`config.mk`:
```
export PLATFORM = asap7
export DESIGN_NAME = partition_engine_flat
export DESIGN_NICKNAME = d
export VERILOG_FILES = /design/src/rtl/partition_engine_if.sv /design/src/rtl/partition_engine.sv /design/src/flat_wrapper.sv
export SDC_FILE = /design/constraint.sdc
export NUM_CORES = 1
export LEC_CHECK = 0
export ABC_CLOCK_PERIOD_IN_PS = 1288
export BUFFER_PORTS_ARGS = -buffer_cell BUFx2_ASAP7_75t_R
export CORE_MARGIN = 1
export CORE_UTILIZATION = 60
export CORNER = WC
export DETAILED_ROUTE_END_ITERATION = 8
export PLACE_DENSITY = 0.88
export SLEW_MARGIN = 20
export SYNTH_ARGS = -nofsm -noshare
export SYNTH_HDL_FRONTEND = slang
export SYNTH_SLANG_ARGS = --single-unit
```
`constraint.sdc`:
```
# times in ps, capacitances in fF
create_clock -name clk -period 1288 [get_ports clk]
set_input_delay 64.4 -clock clk [delete_from_list [all_inputs] [get_ports clk]]
set_output_delay 64.4 -clock clk [all_outputs]
set_load 3 [all_outputs]
```
`src/rtl/partition_engine_if.sv`:
```
// Bundles the partition engine's control handshake and word-memory port.
// slave: engine side. master: range-stack controller plus word memory side.
interface partition_engine_if #(
    parameter int WORD_SIZE = 16,
    parameter int ADDR_W    = 12
);
    logic                 start;
    logic [ADDR_W-1:0]    lo;
    logic [ADDR_W-1:0]    hi;
    logic                 busy;
    logic                 done;
    logic [ADDR_W-1:0]    pivot_idx;
    logic [ADDR_W-1:0]    mem_addr;
    logic [WORD_SIZE-1:0] mem_wdata;
    logic                 mem_read_en;
    logic                 mem_write_en;
    logic [WORD_SIZE-1:0] mem_rdata;

    modport slave (
        input  start, lo, hi, mem_rdata,
        output busy, done, pivot_idx, mem_addr, mem_wdata, mem_read_en, mem_write_en
    );

    modport master (
        output start, lo, hi, mem_rdata,
        input  busy, done, pivot_idx, mem_addr, mem_wdata, mem_read_en, mem_write_en
    );
endinterface

```
`src/rtl/partition_engine.sv`:
```
// Lomuto partition of A[lo..hi] in a negedge-acting word memory; returns the pivot index.
// SIGNED_CMP_EN selects a two's-complement element compare (unsigned when undefined).
module partition_engine #(
    parameter int WORD_SIZE = 16,
    parameter int ADDR_W    = 12
) (
    input  logic                clk,
    input  logic                rst_n,
    partition_engine_if.slave   bus
);
    localparam logic [3:0] S_IDLE   = 4'd0;
    localparam logic [3:0] S_RD_PIV = 4'd1;
    localparam logic [3:0] S_RD_J   = 4'd2;
    localparam logic [3:0] S_CMP    = 4'd3;
    localparam logic [3:0] S_RD_I   = 4'd4;
    localparam logic [3:0] S_WR_J   = 4'd5;
    localparam logic [3:0] S_WR_I   = 4'd6;
    localparam logic [3:0] S_FIN_RD = 4'd7;
    localparam logic [3:0] S_FIN_WH = 4'd8;
    localparam logic [3:0] S_FIN_WI = 4'd9;
    localparam logic [3:0] S_DONE   = 4'd10;

    localparam logic [ADDR_W-1:0] IDX_ONE = ADDR_W'(1);

    logic [3:0]           state_reg, state_next;
    logic [ADDR_W-1:0]    hi_reg, hi_next;
    logic [ADDR_W-1:0]    i_reg, i_next;
    logic [ADDR_W-1:0]    j_reg, j_next;
    logic [ADDR_W-1:0]    pivot_idx_reg, pivot_idx_next;
    logic [WORD_SIZE-1:0] pivot_reg, pivot_next;
    logic [WORD_SIZE-1:0] aj_reg, aj_next;
    logic [WORD_SIZE-1:0] ai_reg, ai_next;

    logic [ADDR_W-1:0]    i_inc, j_inc;
    logic                 aj_lt_pivot;

    assign i_inc = i_reg + IDX_ONE;
    assign j_inc = j_reg + IDX_ONE;

`ifdef SIGNED_CMP_EN
    assign aj_lt_pivot = $signed(aj_reg) < $signed(pivot_reg);
`else
    assign aj_lt_pivot = aj_reg < pivot_reg;
`endif

    always_comb begin
        state_next     = state_reg;
        hi_next        = hi_reg;
        i_next         = i_reg;
        j_next         = j_reg;
        pivot_idx_next = pivot_idx_reg;
        pivot_next     = pivot_reg;
        aj_next        = aj_reg;
        ai_next        = ai_reg;
        case (state_reg)
            S_IDLE: begin
                if (bus.start) begin
                    hi_next = bus.hi;
                    i_next  = bus.lo;
                    j_next  = bus.lo;
                    if (bus.lo < bus.hi) begin
                        state_next = S_RD_PIV;
                    end else begin
                        pivot_idx_next = bus.lo;
                        state_next     = S_DONE;
                    end
                end
            end
            S_RD_PIV: begin
                pivot_next = bus.mem_rdata;
                state_next = S_RD_J;
            end
            S_RD_J: begin
                aj_next    = bus.mem_rdata;
                state_next = S_CMP;
            end
            S_CMP: begin
                // A swap with itself is skipped: advance both pointers without touching memory.
                if (aj_lt_pivot && (i_reg != j_reg)) begin
                    state_next = S_RD_I;
                end else begin
                    if (aj_lt_pivot) begin
                        i_next = i_inc;
                    end
                    j_next     = j_inc;
                    state_next = (j_inc == hi_reg) ? S_FIN_RD : S_RD_J;
                end
            end
            S_RD_I: begin
                ai_next    = bus.mem_rdata;
                state_next = S_WR_J;
            end
            S_WR_J: begin
                state_next = S_WR_I;
            end
            S_WR_I: begin
                i_next     = i_inc;
                j_next     = j_inc;
                state_next = (j_inc == hi_reg) ? S_FIN_RD : S_RD_J;
            end
            S_FIN_RD: begin
                if (i_reg == hi_reg) begin
                    pivot_idx_next = i_reg;
                    state_next     = S_DONE;
                end else begin
                    ai_next    = bus.mem_rdata;
                    state_next = S_FIN_WH;
                end
            end
            S_FIN_WH: begin
                state_next = S_FIN_WI;
            end
            S_FIN_WI: begin
                pivot_idx_next = i_reg;
                state_next     = S_DONE;
            end
            S_DONE: begin
                state_next = S_IDLE;
            end
            default: begin
                state_next = S_IDLE;
            end
        endcase
    end

    // Memory port is a pure decode of the current state so it drops to zero at once on reset.
    always_comb begin
        bus.mem_addr     = '0;
        bus.mem_wdata    = '0;
        bus.mem_read_en  = 1'b0;
        bus.mem_write_en = 1'b0;
        case (state_reg)
            S_RD_PIV: begin
                bus.mem_addr    = hi_reg;
                bus.mem_read_en = 1'b1;
            end
            S_RD_J: begin
                bus.mem_addr    = j_reg;
                bus.mem_read_en = 1'b1;
            end
            S_RD_I: begin
                bus.mem_addr    = i_reg;
                bus.mem_read_en = 1'b1;
            end
            S_WR_J: begin
                bus.mem_addr     = j_reg;
                bus.mem_wdata    = ai_reg;
                bus.mem_write_en = 1'b1;
            end
            S_WR_I: begin
                bus.mem_addr     = i_reg;
                bus.mem_wdata    = aj_reg;
                bus.mem_write_en = 1'b1;
            end
            S_FIN_RD: begin
                if (i_reg != hi_reg) begin
                    bus.mem_addr    = i_reg;
                    bus.mem_read_en = 1'b1;
                end
            end
            S_FIN_WH: begin
                bus.mem_addr     = hi_reg;
                bus.mem_wdata    = ai_reg;
                bus.mem_write_en = 1'b1;
            end
            S_FIN_WI: begin
                bus.mem_addr     = i_reg;
                bus.mem_wdata    = pivot_reg;
                bus.mem_write_en = 1'b1;
            end
            default: begin
            end
        endcase
    end

    assign bus.busy      = (state_reg != S_IDLE) && (state_reg != S_DONE);
    assign bus.done      = (state_reg == S_DONE);
    assign bus.pivot_idx = pivot_idx_reg;

    always_ff @(posedge clk or negedge rst_n) begin
        if (!rst_n) begin
            state_reg     <= S_IDLE;
            hi_reg        <= '0;
            i_reg         <= '0;
            j_reg         <= '0;
            pivot_idx_reg <= '0;
            pivot_reg     <= '0;
            aj_reg        <= '0;
            ai_reg        <= '0;
        end else begin
            state_reg     <= state_next;
            hi_reg        <= hi_next;
            i_reg         <= i_next;
            j_reg         <= j_next;
            pivot_idx_reg <= pivot_idx_next;
            pivot_reg     <= pivot_next;
            aj_reg        <= aj_next;
            ai_reg        <= ai_next;
        end
    end
endmodule

```
`src/flat_wrapper.sv`:
```
// flat-port wrapper written by rule: the top's interface ports become plain ports
module partition_engine_flat 
#(
    parameter int WORD_SIZE = 16,
    parameter int ADDR_W    = 12
)
  (clk, rst_n, bus_start, bus_lo, bus_hi, bus_mem_rdata, bus_busy, bus_done, bus_pivot_idx, bus_mem_addr, bus_mem_wdata, bus_mem_read_en, bus_mem_write_en);
  partition_engine_if #(.WORD_SIZE(WORD_SIZE), .ADDR_W(ADDR_W)) bus_i ();
  input  logic clk;
  input  logic rst_n;
  input wire logic [$bits(bus_i.start)-1:0] bus_start;
  input wire logic [$bits(bus_i.lo)-1:0] bus_lo;
  input wire logic [$bits(bus_i.hi)-1:0] bus_hi;
  input wire logic [$bits(bus_i.mem_rdata)-1:0] bus_mem_rdata;
  output wire logic [$bits(bus_i.busy)-1:0] bus_busy;
  output wire logic [$bits(bus_i.done)-1:0] bus_done;
  output wire logic [$bits(bus_i.pivot_idx)-1:0] bus_pivot_idx;
  output wire logic [$bits(bus_i.mem_addr)-1:0] bus_mem_addr;
  output wire logic [$bits(bus_i.mem_wdata)-1:0] bus_mem_wdata;
  output wire logic [$bits(bus_i.mem_read_en)-1:0] bus_mem_read_en;
  output wire logic [$bits(bus_i.mem_write_en)-1:0] bus_mem_write_en;
  assign bus_i.start = bus_start;
  assign bus_i.lo = bus_lo;
  assign bus_i.hi = bus_hi;
  assign bus_i.mem_rdata = bus_mem_rdata;
  assign bus_busy = bus_i.busy;
  assign bus_done = bus_i.done;
  assign bus_pivot_idx = bus_i.pivot_idx;
  assign bus_mem_addr = bus_i.mem_addr;
  assign bus_mem_wdata = bus_i.mem_wdata;
  assign bus_mem_read_en = bus_i.mem_read_en;
  assign bus_mem_write_en = bus_i.mem_write_en;
  partition_engine #(.WORD_SIZE(WORD_SIZE), .ADDR_W(ADDR_W)) u_core (.clk(clk), .rst_n(rst_n), .bus(bus_i));
endmodule
```
### Yosys cells after proc, flatten, opt, wreduce, memory -nomap -nowiden

Index checks and enable logic that the tools add are counted.
Widths: inputs -> output; s select.

* register bits: 100

* add/sub/neg operators: 2
* order comparisons: 2
* equal/unequal tests: 21
* multiplexer cells: 24
* reduce and logical (&&, ||, !) cells: 18

Operator list (number)
* $pmux 12 s3: 3
* $mux 12: 8
* $pmux 12 s4: 1
* $pmux 16 s3: 1
* $pmux 4 s10: 1
* $pmux 16 s2: 1
* $add 12x1->12 const B: 2
* $eq 12x12->1: 2
* $ne 12x12->1: 2
* $eq 4x3->1 const B: 4
* $lt 16x16->1: 1
* $mux 16: 1
* $eq 4x4->1 const B: 3
* $lt 12x12->1: 1
* $mux 4: 3
* $eq 4x2->1 const B: 2
* $ne 2x2->1 const B: 4
* $reduce_and 4->1: 2
* $reduce_bool 3->1: 2
* $reduce_or 2->1: 3
* $reduce_or 3->1: 2
* $eq 4x1->1 const B: 1
* $logic_not 4->1: 1
* $ne 2x1->1 const B: 2
* other kinds (11): 14

### Depth between registers and ports, before layout

Gate-level depths: netlist (run 1).

* depth in word-level cells: 5
* depth in mapped cells: 11
* depth with buffers taken out: 7

### Least setup slack after synthesis (run 1)

No wires, ideal clock.

* path kind: reg2reg
* from: register u_core.i_reg[4]
* to: register u_core.i_reg[10]
* data arrival time: 570.7 ps
* path slack: 684.3 ps
* cell stages (with the launch flop): 11
* path buffers: 3
* clock period less this slack: 603.7 ps
* cell sequence: DFFASRHQNx1 XOR2x2 OR4x1 OR5x1 OR5x1 OA211x2 BUFx6f AOI21x1 BUFx6f AO32x1 BUFx3

* longest elaborated chain between the ends: 4
* elaborated cells between the ends (all ways): 8
* those cells by class: add/sub (1); eq/ne (2); mux (3); reduce/logical (2)

RTL lines
* start: declaration: line partition_engine.sv:27 `logic [ADDR_W-1:0] i_reg, i_next;`
* start signal: assignment: line partition_engine.sv:193 `i_reg <= i_next;`
* $add 12x1->12 or $ne 12x12->1 (tied branches): line partition_engine.sv:37, partition_engine.sv:79
* $mux 12 or $logic_and 1x1->1 (tied branches): line partition_engine.sv:82, partition_engine.sv:79
* $mux 12 or $ne 2x2->1 (tied branches)
* $pmux 12 s3 or $reduce_and 4->1 (tied branches)

Parallel ways exist; a longest one is shown, timed or not. The select of a mux whose other input is x is not followed.
A chain may end at the register's enable or synchronous reset.

### Worst setup path in the final report (run 1)

* from: register u_core.i_reg[0]
* to: output port bus_mem_addr[6]

* longest elaborated chain between the ends: 3

RTL lines
* $ne 12x12->1: line partition_engine.sv:156 `if (i_reg != hi_reg) begin`
* $mux 12: line partition_engine.sv:156
* $pmux 12 s4: line partition_engine.sv:132 `case (state_reg)`
* end: declaration: line flat_wrapper.sv:18 `output wire logic [$bits(bus_i.mem_addr)-1:0] bus_mem_addr;`

No other way between the ends.

==> reports/results.tsv, run 1 <==
stage	metric	value	unit
timing	worst path setup slack after routing	482	ps
placed_design	Post-Place Cell Area	115	sq um
critical_path	Critical Path Start Type	flip-flop	
yosys	total number of yosys warnings	1	
timing	f_max	1240	MHz
timing	Setup violations, final	0	
cts	TritonCTS clock tree	done	
critical_path	Arr. time, crit path	741	ps
cts	post-cts hold buffer count	24	
layout	number of diodes	0	
timing	max-slew headroom at the worst pin	0.247	
cts	CTS H-Tree Depth	3	
placed_design	Final Wtd Congestion	0.594	
cts	clock transition at the register clock pins on the worst setup and hold paths after CTS	47	ps
cts	clock insertion delay at the later pin of the skew report	100	ps
timing	Fin Hold WS	12.7	ps
layout	area occupied by multi-input gates	58.1	sq um
placed_design	worst-case setup slack after placement	572	ps
routing	vias after detailed routing	8287	
critical_path	kind of capture point of the worst setup path	output pin	
routing	average wire length per cell after detail routing	2.21	um
job	count of maximum capacitance violations	0	
placed_design	count of port buffers added during placement	86	
grt	Overall Global Routing Usage	0.120	
grt	total grt overflow	0	
die	IO Count	87	
timing	clock period minus worst slack	806	ps
routing	detailed-routing iteration count for the pre-antenna-repair pass	4	
die	die height	15.3	um
critical_path	data required time of the worst path	1224	ps
worst_hold_path	path class of the lowest-slack min-delay path	in2async	
timing	actual transition at the worst max-transition pin	241	ps
routing	total length of routed M3 wires	1130	um
power	worst supply voltage drop on vdd	0.00157	V
cts	clock tree buffer depth	2	
grt	maximum number of pins on one net before global-route repair	69	
routing	DR DRC count	0	
timing	Slew Limit Fails	0	
yosys	number of synthesized register bits	100	
cts	number of CTS-inserted buffers	9	
timing	final hold viol count	0	
power	total power divided by cell area	4770	nW/um^2
critical_path	kind of critical path	reg2out	
grt	first-pass GRT wire length	3590	um
layout	share of final-layout standard cells stronger than drive strength 1	0.346	
grt	vias in the first global route	7240	
yosys	sequential-to-total area share from yosys stat	0.358	
timing	Clock Skew	8.06	ps
yosys	summed instance area of the synthesized netlist	106	sq um
cts	Clk Tree Root Cell	BUFx4_ASAP7_75t_R	
layout	sequential cell area	37.9	sq um
routing	WL final	2320	um
timing	unrepaired setup endpoints after global routing	false	
routing	initial detailed-routing violation count	231	
die	Initial Util	0.617	
layout	final layout net count	992	
power	leakage power	1.09	uW
routing	total M4 wirelength after detailed routing	366	um
layout	filler cell count in the final layout	838	
die	width of the chip	15.3	um
routing	number of nets still failing antenna checks after routing	0	
yosys	count of unique library cells instantiated by Yosys	40	
critical_path	critical path fanouts, max	12	
die	core region area	171	sq um
cts	setup bufs post-CTS	0	
layout	final std cell area, no fill	119	sq um
timing	summed negative setup slack over all endpoints	0	ps
routing	M2 layer wirelength in the final routing	744	um
yosys	mean area per synthesized cell	0.135	sq um
cts	clock net sink count	100	
layout	signed area change from the synthesized netlist to the final layout	12.7	%
die	floorplan die area	234	sq um
timing	Final Cycle Share	0.626	
die	placement row count	48	
yosys	synthesized instance count	782	
placed_design	final HPWL from detailed placement	1660	um
routing	via/cell ratio	7.89	
cts	cells resized by post-CTS repair	0	
run_status	result of the run	finished clean	
[worst paths after layout]
check / start / to / slack, ps / cells after the start
hold reg to reg: u_core.bus.pivot_idx[5]$_DFFE_PN0P_ / u_core.bus.pivot_idx[5]$_DFFE_PN0P_ / 106 / 2
setup reg to reg: u_core.i_reg[7]$_DFFE_PN0P_ / u_core.i_reg[5]$_DFFE_PN0P_ / 542 / 7
setup / recovery: u_core.i_reg[0]$_DFFE_PN0P_ / bus_mem_addr[6] / 482 / 8
hold / removal: rst_n / u_core.aj_reg[11]$_DFFE_PN0P_ / 13 / 3
max in group asynchronous: rst_n / u_core.ai_reg[8]$_DFFE_PN0P_ / 1107 / 4
min in group clk: bus_hi[0] / u_core.hi_reg[0]$_DFFE_PN0P_ / 14 / 3
[critical path, cell delays in order, from the launching register on]
cell,delay (ps)
DFFASRHQNx1_ASAP7_75t_R,161
XOR2x2_ASAP7_75t_R,69
OR4x1_ASAP7_75t_R,59
OR3x1_ASAP7_75t_R,57
AND3x1_ASAP7_75t_R,47
AOI211x1_ASAP7_75t_R,98
OA222x2_ASAP7_75t_R,93
INVx1_ASAP7_75t_R,15
BUFx2_ASAP7_75t_R,37
[metrics by stage]
step                 util  power [uW]  cells
finish              0.695         569   1050
global route        0.695         587   1050
CTS                 0.690         564   1044
detailed placement  0.668         522   1004
global placement    0.668         518   1004
floorplan               -         484    881
[synthesized netlist by cell type]
cell type | instances | area [sq um]
AND2x2_ASAP7_75t_R | 25 | 2.19
AND3x1_ASAP7_75t_R | 16 | 1.40
AND4x1_ASAP7_75t_R | 5 | 0.510
AND5x1_ASAP7_75t_R | 1 | 0.117
AO211x2_ASAP7_75t_R | 3 | 0.700
AO21x1_ASAP7_75t_R | 82 | 7.17
AO221x1_ASAP7_75t_R | 15 | 2.19
AO22x1_ASAP7_75t_R | 6 | 0.787
AO22x2_ASAP7_75t_R | 7 | 1.02
AO31x2_ASAP7_75t_R | 1 | 0.233
AO32x1_ASAP7_75t_R | 15 | 1.75
AOI211x1_ASAP7_75t_R | 2 | 0.350
AOI21x1_ASAP7_75t_R | 9 | 1.05
AOI221x1_ASAP7_75t_R | 3 | 0.612
AOI22x1_ASAP7_75t_R | 19 | 2.77
BUFx2_ASAP7_75t_R | 52 | 3.79
BUFx3_ASAP7_75t_R | 10 | 0.875
BUFx6f_ASAP7_75t_R | 4 | 0.583
DFFASRHQNx1_ASAP7_75t_R | 100 | 37.9
INVx1_ASAP7_75t_R | 105 | 4.59
MAJx2_ASAP7_75t_R | 2 | 0.262
NAND2x1_ASAP7_75t_R | 46 | 4.02
NAND3x1_ASAP7_75t_R | 1 | 0.160
NOR2x1_ASAP7_75t_R | 51 | 4.46
NOR3x1_ASAP7_75t_R | 1 | 0.160
OA211x2_ASAP7_75t_R | 15 | 1.75
OA21x2_ASAP7_75t_R | 42 | 4.29
OA221x2_ASAP7_75t_R | 1 | 0.233
OA222x2_ASAP7_75t_R | 30 | 5.25
OA22x2_ASAP7_75t_R | 2 | 0.292
OA33x2_ASAP7_75t_R | 1 | 0.146
OAI21x1_ASAP7_75t_R | 5 | 0.583
OAI22x1_ASAP7_75t_R | 3 | 0.437
OR2x2_ASAP7_75t_R | 6 | 0.525
OR3x1_ASAP7_75t_R | 24 | 2.10
OR4x1_ASAP7_75t_R | 10 | 1.02
OR5x1_ASAP7_75t_R | 6 | 0.700
TIEHIx1_ASAP7_75t_R | 1 | 0.0437
XNOR2x2_ASAP7_75t_R | 25 | 4.01
XOR2x2_ASAP7_75t_R | 30 | 4.81
[power breakdown]
part	leakage, uW	switching (uW)	internal (uW)	total (uW)
clock network	0.0305	25.7	16.2	41.9
logic	0.818	161	182	344
registers	0.243	55.8	127	183
total	1.09	242	326	569
[kinds of logic (layout without fill, tap and decap cells)]
family / after synthesis / count (layout) / share of synthesized area
adder cells (fa/ha/maj): 2 / 2 / 0.00248
flip-flops: 100 / 100 / 0.358
XOR/XNOR: 55 / 55 / 0.0833
AND/OR/NAND/NOR: 192 / 192 / 0.164
other: 1 / 100 / 0.000413
buffers and inverters: 171 / 244 / 0.0930
AO/OA/AOI/OAI: 261 / 261 / 0.299
[routing by layer]
metal	share of wire	GRT usage	up-vias
M1	-	-	2986
M2	0.32	0.289	4440
M3	0.49	0.236	781
M4	0.16	0.0314	77
M5	0.034	0.0336	3
M6	0.0017	0	0
M7	0	0	-
[area by class of cell]
class                   count  area share
repair buffers            123      0.0796
inverters                 105      0.0385
clock inverters             5     0.00624
clock buffers              11      0.0106
well taps                  96      0.0235
flip-flops and latches    100       0.318
multi-input cells         510       0.487
tie cells                 100      0.0367
[layout by cell type (no fill, tap or decap), types with 19 or more instances in the layout]
| cell | netlist | routed |
|---|---|---|
| OR3x1_ASAP7_75t_R | 24 | 24 |
| AND2x2_ASAP7_75t_R | 25 | 25 |
| BUFx2_ASAP7_75t_R | 52 | 120 |
| DFFASRHQNx1_ASAP7_75t_R | 100 | 100 |
| AO21x1_ASAP7_75t_R | 82 | 81 |
| XNOR2x2_ASAP7_75t_R | 25 | 25 |
| OA21x2_ASAP7_75t_R | 42 | 42 |
| OA222x2_ASAP7_75t_R | 30 | 30 |
| XOR2x2_ASAP7_75t_R | 30 | 30 |
| TIEHIx1_ASAP7_75t_R | 1 | 100 |
| INVx1_ASAP7_75t_R | 105 | 105 |
| NOR2x1_ASAP7_75t_R | 51 | 51 |
| NAND2x1_ASAP7_75t_R | 46 | 46 |
| AOI22x1_ASAP7_75t_R | 19 | 19 |
Power figures use the tool's default switching activity.
==> run 2: changes to the inputs <==
- ABC_CLOCK_PERIOD_IN_PS: 1288 -> 801
- clock period: 1288 -> 801 ps (I/O delays scaled with it)
==> run 2 against run 1 <==
Clock power rose by 69%; final cell count rose by 4.3%; clock skew rose by 2.0 ps; first-iteration DRC count rose by 20%; non-clock buffer count rose by 45; count of clock-buffer cells in the layout fell by 1; final area rose by 3.2%; combinational power rose by 68%.
==> reports/results.tsv, run 2 (synthesis gave the netlist of run 1 again) <==
stage	metric	value	unit
die	core region area	171	sq um
die	floorplan die area	234	sq um
critical_path	Critical path destination	bus_mem_addr[1]	
cts	post-cts hold buffer count	60	
timing	worst path setup slack after routing	27.3	ps
job	count of maximum capacitance violations	0	
placed_design	Post-Place Cell Area	116	sq um
layout	signed area change from the synthesized netlist to the final layout	16.3	%
grt	first-pass GRT wire length	3870	um
grt	vias in the first global route	7547	
power	leakage power	1.14	uW
die	die height	15.3	um
power	total power divided by cell area	7580	nW/um^2
power	total design power	933	uW
cts	clock net sink count	100	
routing	WL final	2490	um
timing	max-slew headroom at the worst pin	0.235	
critical_path	data required time of the worst path	761	ps
cts	CTS H-Tree Depth	3	
timing	actual transition at the worst max-transition pin	245	ps
cts	clock transition at the register clock pins on the worst setup and hold paths after CTS	48	ps
timing	Setup violations, final	0	
die	width of the chip	15.3	um
routing	initial detailed-routing violation count	277	
layout	share of final-layout standard cells stronger than drive strength 1	0.375	
timing	clock period minus worst slack	774	ps
routing	detailed-routing iteration count for the pre-antenna-repair pass	5	
die	IO Count	87	
grt	total grt overflow	0	
grt	maximum number of pins on one net before global-route repair	53	
placed_design	worst-case setup slack after placement	144	ps
critical_path	kind of critical path	reg2out	
timing	Clock Skew	10.0	ps
power	worst supply voltage drop on vdd	0.00296	V
cts	number of CTS-inserted buffers	9	
worst_hold_path	path class of the lowest-slack min-delay path	in2reg	
die	Initial Util	0.617	
die	placement row count	48	
cts	clock tree buffer depth	2	
critical_path	Critical R2R Launch	u_core.i_reg[10]$_DFFE_PN0P_	
layout	sequential cell area	37.9	sq um
layout	filler cell count in the final layout	794	
timing	summed negative setup slack over all endpoints	0	ps
routing	average wire length per cell after detail routing	2.27	um
critical_path	critical path fanouts, max	12	
cts	clock insertion delay at the later pin of the skew report	104	ps
cts	TritonCTS clock tree	done	
layout	area occupied by multi-input gates	58.1	sq um
critical_path	flop-to-flop setup slack	124	ps
routing	total length of routed M3 wires	1200	um
routing	DR DRC count	0	
layout	final std cell area, no fill	123	sq um
critical_path	Reg2Reg Depth	8	
layout	commonest cells after routing, fill and taps aside	BUFx2_ASAP7_75t_R (162), INVx1_ASAP7_75t_R (105), DFFASRHQNx1_ASAP7_75t_R (100), TIEHIx1_ASAP7_75t_R (100), AO21x1_ASAP7_75t_R (81)	
layout	most frequent standard cell in the layout excluding fill and tap cells	BUFx2_ASAP7_75t_R	
routing	M2 layer wirelength in the final routing	727	um
placed_design	count of port buffers added during placement	86	
placed_design	Final Wtd Congestion	0.632	
critical_path	kind of capture point of the worst setup path	output pin	
critical_path	terminus of the critical flop-to-flop path	u_core.i_reg[3]$_DFFE_PN0P_	
cts	Clk Tree Root Cell	BUFx4_ASAP7_75t_R	
run_status	result of the run	finished clean	
routing	via/cell ratio	7.89	
timing	unrepaired setup endpoints after global routing	false	
layout	number of diodes	0	
timing	final hold viol count	0	
grt	Overall Global Routing Usage	0.130	
routing	total M4 wirelength after detailed routing	462	um
timing	f_max	1290	MHz
cts	setup bufs post-CTS	0	
critical_path	Critical Path Start Type	flip-flop	
critical_path	Arr. time, crit path	734	ps
layout	final layout net count	1037	
routing	vias after detailed routing	8641	
timing	Final Cycle Share	0.966	
routing	number of nets still failing antenna checks after routing	0	
placed_design	final HPWL from detailed placement	1710	um
timing	Slew Limit Fails	0	
critical_path	start point of the critical path	u_core.i_reg[0]$_DFFE_PN0P_	
layout	final core utilization	0.718	
## run 2: cell types whose count changed in the layout (fill, tap and decap cells not counted), sizes merged
cell	delta
INV	-1
BUF	+44
CKINVDC	+2
## run 2: layer usage
metal  share of wire  global-route usage  vias to the layer above
M7                 0                   0                        -
M6            0.0040             0.00166                        0
M5             0.037              0.0375                        6
M4              0.19              0.0386                      110
M3              0.48               0.253                      905
M2              0.29               0.311                     4544
M1                 -                   -                     3076
## run 2: metrics by stage
| step | std cells | hold WS [ps] |
|---|---|---|
| detailed placement | 1017 | 79.3 |
| CTS | 1093 | 2.49 |
| global route | 1095 | 2.46 |
| finish | 1095 | 4.99 |
| floorplan | 881 | 11.8 |
| global placement | 1017 | 79.3 |
## run 2: power by group
group / switching (uW) / internal (uW)
registers: 79.3 / 204
logic: 275 / 302
clock network: 45.4 / 25.5
total: 400 / 531
## run 2: how the worst min path moves through the flow
stage	startpoint	to	cells after the start
finish	bus_lo[5]	u_core.bus.pivot_idx[5]$_DFFE_PN0P_	4
global route	bus_lo[3]	u_core.j_reg[3]$_DFFE_PN0P_	3
CTS	bus_lo[8]	u_core.bus.pivot_idx[8]$_DFFE_PN0P_	4
detailed placement	bus_hi[9]	u_core.hi_reg[9]$_DFFE_PN0P_	2
global placement	bus_hi[3]	u_core.hi_reg[3]$_DFFE_PN0P_	2
floorplan	rst_n	u_core.ai_reg[0]$_DFFE_PN0P_	0
## run 2: area by class of cell
class / instances / share of cell area
tap: 96 / 0.0227
clock buffer: 10 / 0.00912
inverter: 105 / 0.0373
multi-input combinational: 510 / 0.472
clock inverter: 6 / 0.0114
tie: 100 / 0.0355
timing repair buffer: 168 / 0.104
sequential: 100 / 0.308
## run 2: worst max-delay path: stages (launching register included)
cell and delay [ps]:
DFFASRHQNx1_ASAP7_75t_R 154, XOR2x2_ASAP7_75t_R 66, OR4x1_ASAP7_75t_R 59, OR3x1_ASAP7_75t_R 56, AND3x1_ASAP7_75t_R 47, AOI211x1_ASAP7_75t_R 102, OA222x2_ASAP7_75t_R 96, INVx1_ASAP7_75t_R 14
BUFx2_ASAP7_75t_R 36
==> run 3: changes to the inputs <==
- CELL_PAD_IN_SITES_DETAIL_PLACEMENT: not set -> 0
- CELL_PAD_IN_SITES_GLOBAL_PLACEMENT: not set -> 1
- CORE_UTILIZATION: 60 -> 35
- CTS_CLUSTER_SIZE: not set -> 25
- PLACE_DENSITY: 0.88 -> 0.69
==> run 3 against run 2 <==
First-iteration DRC count up 1.4%; worst setup slack better by 70 ps; die area up 61%; non-clock buffer count up 7; sequential share of layout area down 0.29 points; final area up 0.93%; count of clock-buffer cells in the layout unchanged; largest cell class unchanged; largest power group unchanged.
==> reports/results.tsv, run 3 (synthesis gave the netlist of run 1 again) <==
stage	metric	value	unit
run_status	result of the run	finished clean	
timing	clock period minus worst slack	703	ps
power	Psw	404	uW
die	placement row count	64	
layout	signed area change from the synthesized netlist to the final layout	17.4	%
critical_path	Critical Path, Cell by Cell	XOR2x2 -> OR4x1 -> OR3x1 -> AND3x1 -> AOI211x1 -> BUFx6f -> OA222x2 -> INVx1 -> BUFx2	
die	die height	19.4	um
cts	TritonCTS clock tree	done	
critical_path	logic depth of the worst setup path including buffers	9	
timing	final hold viol count	0	
placed_design	count of port buffers added during placement	86	
timing	max-slew headroom at the worst pin	0.240	
timing	summed negative setup slack over all endpoints	0	ps
critical_path	data required time of the worst path	761	ps
critical_path	flop-to-flop setup slack	115	ps
cts	clock insertion delay at the later pin of the skew report	104	ps
power	power share of the sequential group	0.305	
cts	CTS H-Tree Depth	3	
critical_path	kind of critical path	reg2out	
routing	total M4 wirelength after detailed routing	227	um
placed_design	Final Wtd Congestion	0.566	
routing	total length of routed M3 wires	1350	um
placed_design	worst-case setup slack after placement	130	ps
critical_path	Critical path destination	bus_mem_addr[1]	
layout	most frequent standard cell in the layout excluding fill and tap cells	BUFx2_ASAP7_75t_R	
grt	total grt overflow	0	
routing	initial detailed-routing violation count	281	
cts	Clk Tree Root Cell	BUFx4_ASAP7_75t_R	
power	leakage power	1.16	uW
power	worst supply voltage drop on vdd	0.00161	V
power	clock group share of total power	0.076	
timing	f_max	1420	MHz
critical_path	Reg2Reg Depth	7	
power	Switching Share	0.431	
timing	actual transition at the worst max-transition pin	243	ps
timing	Clock Skew	10.8	ps
critical_path	Worst path top cell family by delay	simple AND/OR/NAND/NOR gates	
grt	first-pass GRT wire length	4150	um
routing	number of nets still failing antenna checks after routing	0	
routing	WL final	2740	um
routing	M2 layer wirelength in the final routing	1100	um
power	internal power	532	uW
cts	clock tree buffer depth	2	
layout	number of diodes	0	
grt	vias in the first global route	7533	
routing	average wire length per cell after detail routing	2.42	um
routing	DR DRC count	0	
cts	clock transition at the register clock pins on the worst setup and hold paths after CTS	52	ps
layout	final std cell area, no fill	124	sq um
timing	Final Cycle Share	0.878	
job	count of maximum capacitance violations	0	
power	fraction of power consumed by combinational cells	0.618	
critical_path	Critical R2R Launch	u_core.i_reg[10]$_DFFE_PN0P_	
grt	Overall Global Routing Usage	0.0865	
critical_path	critical path fanouts, max	12	
die	IO Count	87	
timing	unrepaired setup endpoints after global routing	false	
timing	Slew Limit Fails	0	
routing	detailed-routing iteration count for the pre-antenna-repair pass	6	
placed_design	Post-Place Cell Area	117	sq um
critical_path	Critical Path Start Type	flip-flop	
grt	maximum number of pins on one net before global-route repair	67	
timing	Fin Hold WS	7.21	ps
critical_path	kind of capture point of the worst setup path	output pin	
die	floorplan die area	376	sq um
layout	commonest cells after routing, fill and taps aside	BUFx2_ASAP7_75t_R (167), INVx1_ASAP7_75t_R (105), DFFASRHQNx1_ASAP7_75t_R (100), TIEHIx1_ASAP7_75t_R (100), AO21x1_ASAP7_75t_R (81)	
timing	Setup violations, final	0	
critical_path	terminus of the critical flop-to-flop path	u_core.i_reg[3]$_DFFE_PN0P_	
critical_path	Critical-path top delay cell	DFFASRHQNx1_ASAP7_75t_R	
cts	number of CTS-inserted buffers	9	
worst_hold_path	path class of the lowest-slack min-delay path	in2reg	
layout	final layout net count	1044	
die	Initial Util	0.353	
power	total power divided by cell area	7540	nW/um^2
timing	worst path setup slack after routing	97.6	ps
critical_path	worst path buffer plus inverter count	3	
die	width of the chip	19.4	um
critical_path	CP peak stage delay	149	ps
layout	share of final-layout standard cells stronger than drive strength 1	0.380	
critical_path	start point of the critical path	u_core.i_reg[2]$_DFFE_PN0P_	
routing	vias after detailed routing	8531	
layout	filler cell count in the final layout	1563	
routing	via/cell ratio	7.52	
die	core region area	300	sq um
cts	clock net sink count	100	
placed_design	final HPWL from detailed placement	1900	um
critical_path	Arr. time, crit path	663	ps
-- run 3: cell count changes in the layout (fill, tap and decap cells not counted), moves of 2 or more --
cell	previous run	this run
INVx5_ASAP7_75t_R	2	0
INVx4_ASAP7_75t_R	0	2
BUFx5_ASAP7_75t_R	0	2
BUFx2_ASAP7_75t_R	162	167
CKINVDCx6p67_ASAP7_75t_R	3	1
BUFx12f_ASAP7_75t_R	2	0
BUFx6f_ASAP7_75t_R	1	3
-- run 3: through the flow --
stage | instances | power, uW | util
after floorplan | 881 | 778 | -
after global placement | 1048 | 857 | 0.389
after detailed placement | 1048 | 857 | 0.389
after CTS | 1128 | 933 | 0.412
after global routing | 1134 | 973 | 0.415
final | 1134 | 937 | 0.415
-- run 3: how the worst min path moves through the flow --
stage / startpoint / endpoint / slack (ps) / cells after the start
global placement: rst_n / u_core.bus.pivot_idx[9]$_DFFE_PN0P_ / 77 / 1
detailed placement: rst_n / u_core.hi_reg[8]$_DFFE_PN0P_ / 77 / 1
CTS: bus_lo[9] / u_core.bus.pivot_idx[9]$_DFFE_PN0P_ / 2 / 4
finish: bus_lo[10] / u_core.j_reg[10]$_DFFE_PN0P_ / 7 / 3
floorplan: rst_n / u_core.ai_reg[0]$_DFFE_PN0P_ / 12 / 0
global route: bus_lo[2] / u_core.j_reg[2]$_DFFE_PN0P_ / 0.4 / 3
-- run 3: what timing repair did --
item	CTS	global route
endpoints found under the setup margin	0	10
hold buffers	64	3
setup buffers	0	1
hold endpoints to repair	98	3
-- run 3: power by group through the flow --
stage / registers (uW) / clock network (uW) / logic [uW]
2_1_floorplan: 258 / 0 / 520
3_3_place_gp: 290 / 0 / 567
3_5_place_dp: 290 / 0 / 568
4_1_cts: 286 / 72.7 / 575
5_1_grt: 292 / 76.0 / 605
6_report: 286 / 71.7 / 579
-- run 3: routing by layer --
layer  vias to the layer above  track usage  share of wire
M1                        3090            -              -
M2                        4894        0.209           0.40
M3                         482        0.173           0.49
M4                          65       0.0186          0.083
M5                           0       0.0192          0.023
M6                           0            0              0
M7                           -            0              0
-- run 3: layout make-up --
type / instances / area, sq um / area share
multi-input combinational: 510 / 58.1 / 0.467
clock buffer: 10 / 1.09 / 0.00880
tap: 128 / 3.73 / 0.0300
tie: 100 / 4.37 / 0.0352
inverter: 105 / 4.59 / 0.0370
timing repair buffer: 175 / 13.4 / 0.107
clock inverter: 6 / 1.14 / 0.00915
sequential: 100 / 37.9 / 0.305
-- run 3: worst reg2reg max path, stage delays in order, from the launching register on --
cell and delay [ps]:
DFFASRHQNx1_ASAP7_75t_R 135, XOR2x2_ASAP7_75t_R 61, OR4x1_ASAP7_75t_R 54, OR5x1_ASAP7_75t_R 62, OR5x1_ASAP7_75t_R 82, OA211x2_ASAP7_75t_R 74, AOI21x1_ASAP7_75t_R 113, AO32x1_ASAP7_75t_R 74
